### config.mk
export PLATFORM = ihp-sg13g2
export DESIGN_NAME = cu_dispatch_arbiter
export DESIGN_NICKNAME = d
export VERILOG_FILES = /design/src/rtl/cu_dispatch_arbiter.sv
export SDC_FILE = /design/constraint.sdc
export NUM_CORES = 1
export LEC_CHECK = 0
export ABC_AREA = 1
export BUFFER_PORTS_ARGS = -buffer_cell sg13g2_buf_2
export CORE_ASPECT_RATIO = 0.75
export CORE_MARGIN = 20
export CORE_UTILIZATION = 29
export DETAILED_ROUTE_END_ITERATION = 8
export HOLD_SLACK_MARGIN = 0.1
export PLACE_DENSITY = 0.46
export SLEW_MARGIN = 10
export SYNTH_ARGS = -nofsm -noshare
export SYNTH_HDL_FRONTEND = slang
export SYNTH_SLANG_ARGS = --single-unit
### constraint.sdc
create_clock -name clk -period 2.9 [get_ports clk]
set_input_delay 0.725 -clock clk [delete_from_list [all_inputs] [get_ports clk]]
set_output_delay 0.725 -clock clk [all_outputs]
set_load 0.02 [all_outputs]
### src/rtl/cu_dispatch_arbiter.sv
// cu_dispatch_arbiter: round-robin dispatch of instructions to two compute units,
// with strictly in-order result return and a per-unit busy watchdog.
module cu_dispatch_arbiter #(
  parameter int unsigned TIMEOUT = 255
) (
  input  logic        clk,
  input  logic        rst,
  input  logic        instr_valid,
  input  logic [15:0] instr_data,
  output logic        instr_ready,
  output logic [1:0]  cu_start,
  output logic [15:0] cu_instr,
  input  logic [1:0]  cu_done,
  input  logic [7:0]  cu_result0,
  input  logic [7:0]  cu_result1,
  output logic        res_valid,
  input  logic        res_ready,
  output logic [7:0]  res_data,
  output logic        res_unit,
  output logic [3:0]  res_tag,
  output logic        err_timeout,
  output logic        err_spurious
);

  typedef enum logic [1:0] {IDLE, BUSY, DONE} unit_state_t;

  unit_state_t state [2];
  logic [7:0]  hold [2];
  logic [7:0]  busy_cnt [2];
  logic [7:0]  result_in [2];
  logic        rr_ptr;
  logic [3:0]  seq_cnt;
  logic        fifo_unit [2];
  logic [3:0]  fifo_tag [2];
  logic        fifo_rd;
  logic        fifo_wr;
  logic [1:0]  fifo_cnt;
  logic        dispatch;
  logic        pick;
  logic        retire;
  logic        head_unit;

  assign result_in[0] = cu_result0;
  assign result_in[1] = cu_result1;

  // A unit only becomes dispatchable after the edge that retires it, since
  // readiness looks at registered state alone.
  assign instr_ready = (state[0] == IDLE) || (state[1] == IDLE);
  assign dispatch    = instr_valid && instr_ready;
  assign pick        = (state[0] == IDLE && state[1] == IDLE) ? rr_ptr : (state[0] != IDLE);

  assign head_unit = fifo_unit[fifo_rd];
  assign res_valid = (fifo_cnt != 2'd0) && (state[head_unit] == DONE);
  assign res_data  = hold[head_unit];
  assign res_unit  = head_unit;
  assign res_tag   = fifo_tag[fifo_rd];
  assign retire    = res_valid && res_ready;

  always_ff @(posedge clk or posedge rst) begin
    if (rst) begin
      rr_ptr       <= 1'b0;
      seq_cnt      <= 4'd0;
      fifo_rd      <= 1'b0;
      fifo_wr      <= 1'b0;
      fifo_cnt     <= 2'd0;
      cu_start     <= 2'b00;
      cu_instr     <= 16'h0000;
      err_timeout  <= 1'b0;
      err_spurious <= 1'b0;
      for (int i = 0; i < 2; i++) begin
        state[i]     <= IDLE;
        hold[i]      <= 8'h00;
        busy_cnt[i]  <= 8'h00;
        fifo_unit[i] <= 1'b0;
        fifo_tag[i]  <= 4'd0;
      end
    end else begin
      cu_start <= 2'b00;
      if (dispatch) begin
        cu_start[pick]     <= 1'b1;
        cu_instr           <= instr_data;
        rr_ptr             <= ~pick;
        seq_cnt            <= seq_cnt + 4'd1;
        fifo_unit[fifo_wr] <= pick;
        fifo_tag[fifo_wr]  <= seq_cnt;
        fifo_wr            <= ~fifo_wr;
      end
      if (retire) begin
        fifo_rd <= ~fifo_rd;
      end
      case ({dispatch, retire})
        2'b10:   fifo_cnt <= fifo_cnt + 2'd1;
        2'b01:   fifo_cnt <= fifo_cnt - 2'd1;
        default: ;
      endcase

      // A real completion wins over a watchdog expiry landing on the same edge.
      for (int i = 0; i < 2; i++) begin
        case (state[i])
          IDLE: begin
            if (cu_done[i]) err_spurious <= 1'b1;
            if (dispatch && pick == 1'(i)) begin
              state[i]    <= BUSY;
              busy_cnt[i] <= 8'h00;
            end
          end
          BUSY: begin
            if (cu_done[i]) begin
              hold[i]  <= result_in[i];
              state[i] <= DONE;
            end else if (busy_cnt[i] == 8'(TIMEOUT - 1)) begin
              hold[i]     <= 8'hFF;
              state[i]    <= DONE;
              err_timeout <= 1'b1;
            end else begin
              busy_cnt[i] <= busy_cnt[i] + 8'd1;
            end
          end
          DONE: begin
            if (cu_done[i]) err_spurious <= 1'b1;
            if (retire && head_unit == 1'(i)) state[i] <= IDLE;
          end
          default: state[i] <= IDLE;
        endcase
      end
    end
  end

endmodule
## After elaboration in Yosys (flattened, before gate mapping)

Cells that the tools add are included.

- Add/subtract/negate cells: 5
- Multiply operators: 0
- Div/mod/pow operators: 0
- Magnitude comparators: 6
- Equal/unequal tests: 19
- Shift operators: 0
- Mux-type cells: 55
- Bitwise gates (word level): 7
- Reduce and logical (&&, ||, !) cells: 28

Operator list:

| kind | number |
|---|---|
| 8-bit 2-to-1 mux | 13 |
| 8-bit one-hot mux with 2 select lines | 2 |
| 2-bit 2-to-1 mux | 12 |
| 8-bit by 1-bit adder with 8-bit output, second input constant | 2 |
| 8-bit equality test, second input constant | 2 |
| 1-bit 2-to-1 mux | 16 |
| 4-bit 2-to-1 mux | 4 |
| 2-bit nonzero test | 7 |
| 2-bit inequality test, second input constant | 6 |
| 2-bit one-hot mux with 3 select lines | 2 |
| 1-bit logical AND | 10 |
| 8-bit bitwise mux | 1 |
| 2-bit equality test, second input constant | 4 |
| 4-bit AND reduction | 2 |
| 2-bit by 1-bit equality test with 1-bit output, second input constant | 3 |
| 2-bit greater-or-equal comparator, second input constant | 3 |
| 3-bit inequality test, second input constant | 2 |
| 1-bit inverter with 2-bit output | 3 |
| 3-bit AND reduction | 2 |
| 4-bit by 1-bit adder with 4-bit output, second input constant | 1 |
| 4-bit demux with 1-bit select | 1 |
| 2-bit zero test | 2 |
| 2-bit by 1-bit inequality test with 1-bit output, second input constant | 2 |
| 1-bit inverter | 4 |
| 11 further kinds | 14 |

- Register bits: 75
- Bits in latches: 0
- Memory bits (writable): 0
- Bits in read-only memories: 0
- Bits of input ports: 38
- Output and inout port bits: 35
- Logic and storage cells: 139
- Memories kept: 0

## Longest topological paths before layout

- Depth after elaboration: 14
- Gate-level depth with buffers: 11
- Gate-level depth less buffers: 10

## Worst setup path before layout

OpenSTA, ideal clock, no wires.

- Path type: register to output
- Start: register fifo_rd
- End: output res_data[6]
- Data arrival time: 0.854 ns
- Required time: 2.175 ns
- Slack: 1.321 ns
- Cell stages (with the launch flop): 8
- Path buffers: 3
- Cell sequence: dfrbpq_1 -> buf_8 -> nand2_2 -> nand2_2 -> buf_4 -> buf_1 -> nand2_1 -> o21ai_1

- Longest elaborated chain between the ends: 8

Ends and longest elaborated chain:

| element | RTL line | text |
|---|---|---|
| start, declared | 35 | `logic fifo_rd;` |
| start signal, assigned | 89 | `fifo_rd <= ~fifo_rd;` |
| 1-bit inverter with 2-bit output (not written as such) | 52 | `assign head_unit = fifo_unit[fifo_rd];` |
| 1-bit 2-to-1 mux (not written as such) (3 in a row) | 52 |  |
| net res_unit | 19 | `output logic res_unit,` |
| 1-bit inverter with 2-bit output (not written as such) | 54 | `assign res_data = hold[head_unit];` |
| 8-bit 2-to-1 mux (not written as such) (3 in a row) | 54 |  |
| end, declared | 18 | `output logic [7:0] res_data,` |

The timed path passes the listed nets, and every way through them passes these cells. The select of a mux whose other input is x is not followed.

## Final worst setup path

- Start: register fifo_rd
- End: output res_data[6]

- Longest elaborated chain between the ends: 8

Ends and longest elaborated chain:

| element | RTL line |
|---|---|
| 1-bit inverter with 2-bit output (not written as such) | 52 |
| 1-bit 2-to-1 mux (not written as such) (3 in a row) | 52 |
| 1-bit inverter with 2-bit output (not written as such) | 54 |
| 8-bit 2-to-1 mux (not written as such) (3 in a row) | 54 |

No other way between the ends. The select of a mux whose other input is x is not followed.

==> impl_metrics.toml <==
[synth]
synth_nets = 403
syn_area_um2 = 6250
yosysSeqAreaShare_pct = 58.8
yosys-top-cells-area = "dfrbpq_1 59%, nand2_1 7.1%, inv_1 5.4%, mux2_1 4.9%, o21ai_1 4.6%"
yosysWarnings = 1
synth_top_area_cell = "dfrbpq_1"
avgSynthCellArea_um2 = 17.1
syn_inst = 365
synth_top_area_share_pct = 58.8
synth-seq-cells = 75
ys_types = 29

[final_layout]
final_cell_area_um2 = 7750
drive_gt1_share_pct = 23.4
final_common_cell = "dfrbpq_1"
final_util_pct = 37.9
final_cell_mix = "75 x dfrbpq_1, 73 x buf_2, 67 x inv_1, 61 x nand2_1, 32 x o21ai_1"
diodes = 0
area_growth_pct = 24.1
final_nets = 510

[setup_path]
reg2reg_to = "cu_instr[7]$_DFFE_PP0P_"
r2r_slack_ps = 1630
critPathCapture = "res_data[6]"
crit_fanout = 8
end_kind = "primary output"
setup.worst_path.start_class = "register"
critPathKind = "register to primary output"
critPathRequiredTime_ps = 2170
ff2ff_path_depth = 7
timing.rr.start = "state[3]$_DFFE_PP0P_"
arrival_ps = 1300
worstSetupStartpoint = "fifo_rd$_DFFE_PP0P_"

[floorplan]
initial_core_util_pct = 30.6
die_h_um = 167
taps = 0
die_w_um = 209
io_pins = 73
core_area_um2 = 20400
row_count = 32
die_area_um2 = 35000

[global_routing]
grt-ovfl-total = 0
grt_pass1_wl_um = 18700
grt_usage_pct = 4.79
antenna_found_initial = 0
grt_max_degree = 17
first_global_vias = 2855

[drt]
first_iter_violations = 74
routedLengthmetal2_um = 5980
drt-pass1-iter-count = 4
ant_nets = 0
routed_via_density = 5.43
drc = 0
metal3_wirelength_um = 5900
wl_metal4_um = 27
routed_wl_um = 11900
num_vias = 2581
avgRoutedWirePerCell_um = 25.1

[timing]
setup_tns_ps = 0
hold_viol_final = 0
finalSetupViolCount = 0
skew_ps = 6.84
final_min_period_over_clock_period_pct = 69.7
relSlewSlack_pct = 85.6
clock.fmax_mhz = 495
hold_ws_ps = 289
slew_viol_final = 0
drv_fanout = 1
layout_min_cycle_time_ps = 2020
rsz0062_at_grt = "false"
worst_pin_slew_ps = 361

[placed_design]
gp_congestion = 0.547
placed_cell_area_um2 = 6970
hpwl_um = 9320
portBuffers = 72

[clock_network]
numCtsBuffers = 17
cts_setup_buffers = 0
cts_tree = "built"
ctsResizeCount = 0
clock_latency_ps = 290
clock-sinks = 75
cts_hold_buf = 0
cts_buffer_depth = 2
cts_root_buf = "buf_8"
clk_pin_slew_worst_paths_ps = 30
htree_levels = 4

[hold_path]
hold_path.class = "register to register"

[status]
violations = "fanout limit"
outcome = "finished with violations"

[power_and_ir_drop]
powerDensity_nw_per_um2 = 568
p_leak_nw = 841
vdd_drop_max_uv = 5410

[job]
drv_cap = 0
power breakdown:
group          switching [W]  internal, W  total (W)
Clock               0.000341     0.000829    0.00117
Sequential          0.000135      0.00194    0.00208
Combinational       0.000699     0.000455    0.00115
Total                0.00117      0.00323    0.00440
through the flow:
step | total power, W | instances | setup slack [ps]
final | 0.00440 | 475 | 880
after floorplan | 0.00287 | 365 | 663
after global routing | 0.00465 | 475 | 704
after detailed placement | 0.00327 | 453 | 1140
after global placement | 0.00327 | 453 | 1170
after CTS | 0.00447 | 475 | 834
state kept, by name, summed over array words and instances (netlist names):
| name | flops |
|---|---|
| busy_cnt | 16 |
| cu_instr | 16 |
| cu_start | 2 |
| err_spurious | 1 |
| err_timeout | 1 |
| fifo_cnt | 2 |
| fifo_rd | 1 |
| fifo_tag | 8 |
| fifo_unit | 2 |
| fifo_wr | 1 |
| hold | 16 |
| rr_ptr | 1 |
| seq_cnt | 4 |
| state | 4 |
synth_stat cells:
master / n
dfrbpq_1: 75
inv_1: 62
nand2_1: 61
o21ai_1: 32
nor2_1: 22
a21oi_1: 21
mux2_1: 17
nand3_1: 11
a22oi_1: 10
nand2_2: 10
xnor2_1: 7
nor3_1: 6
nand4_1: 5
nor2_2: 5
buf_1: 2
buf_2: 2
buf_8: 2
inv_2: 2
nand2b_1: 2
xor2_1: 2
a21o_1: 1
a21oi_2: 1
and2_1: 1
buf_4: 1
inv_4: 1
nand2b_2: 1
nand3b_1: 1
nor2b_1: 1
nor4_2: 1
per-layer routing:
| layer | GRT usage [%] | vias to the layer above | share of wire [%] |
|---|---|---|---|
| Metal5 | 0 | - | 0 |
| Metal4 | 0 | 0 | 0.23 |
| Metal3 | 8.65 | 10 | 50 |
| Metal2 | 10.7 | 1124 | 50 |
| Metal1 | - | 1447 | - |
kinds of logic after synthesis:
logic type                synth area share, %
xor gates and xnor gates                 2.09
and+or+nand+nor                          17.0
AOI/OAI and AO/OA                        9.87
muxes                                    4.94
DFF                                      58.8
buffers and inverters                    7.32
worst min-delay path by stage:
stage,startpoint,end,slack (ps),depth (start not counted)
after global routing,hold[0]$_DFFE_PP0P_,hold[0]$_DFFE_PP0P_,310,2
after floorplan,seq_cnt[1]$_DFFE_PP0P_,fifo_tag[5]$_DFFE_PP0P_,270,2
after global placement,hold[3]$_DFFE_PP0P_,hold[3]$_DFFE_PP0P_,280,2
after CTS,seq_cnt[1]$_DFFE_PP0P_,fifo_tag[5]$_DFFE_PP0P_,290,2
after detailed placement,hold[0]$_DFFE_PP0P_,hold[0]$_DFFE_PP0P_,280,2
final,seq_cnt[3]$_DFFE_PP0P_,seq_cnt[3]$_DFFE_PP0P_,290,1
cell type report:
cell class	count	area, um^2
Fill cell	1293	12700
Clock buffer	17	749
Sequential cell	75	3670
Multi-Input combinational cell	218	2120
Timing Repair Buffer	95	822
Inverter	65	363
Clock inverter	5	27.2
critical path: stages, from the launching register on:
cell,delay [ps]
dfrbpq_1,200
inv_1,40
nand2_1,60
nand2_2,100
buf_1,160
buf_1,190
nand2_1,80
o21ai_1,50
buf_2,130
(Power assumes the default switching activity.)
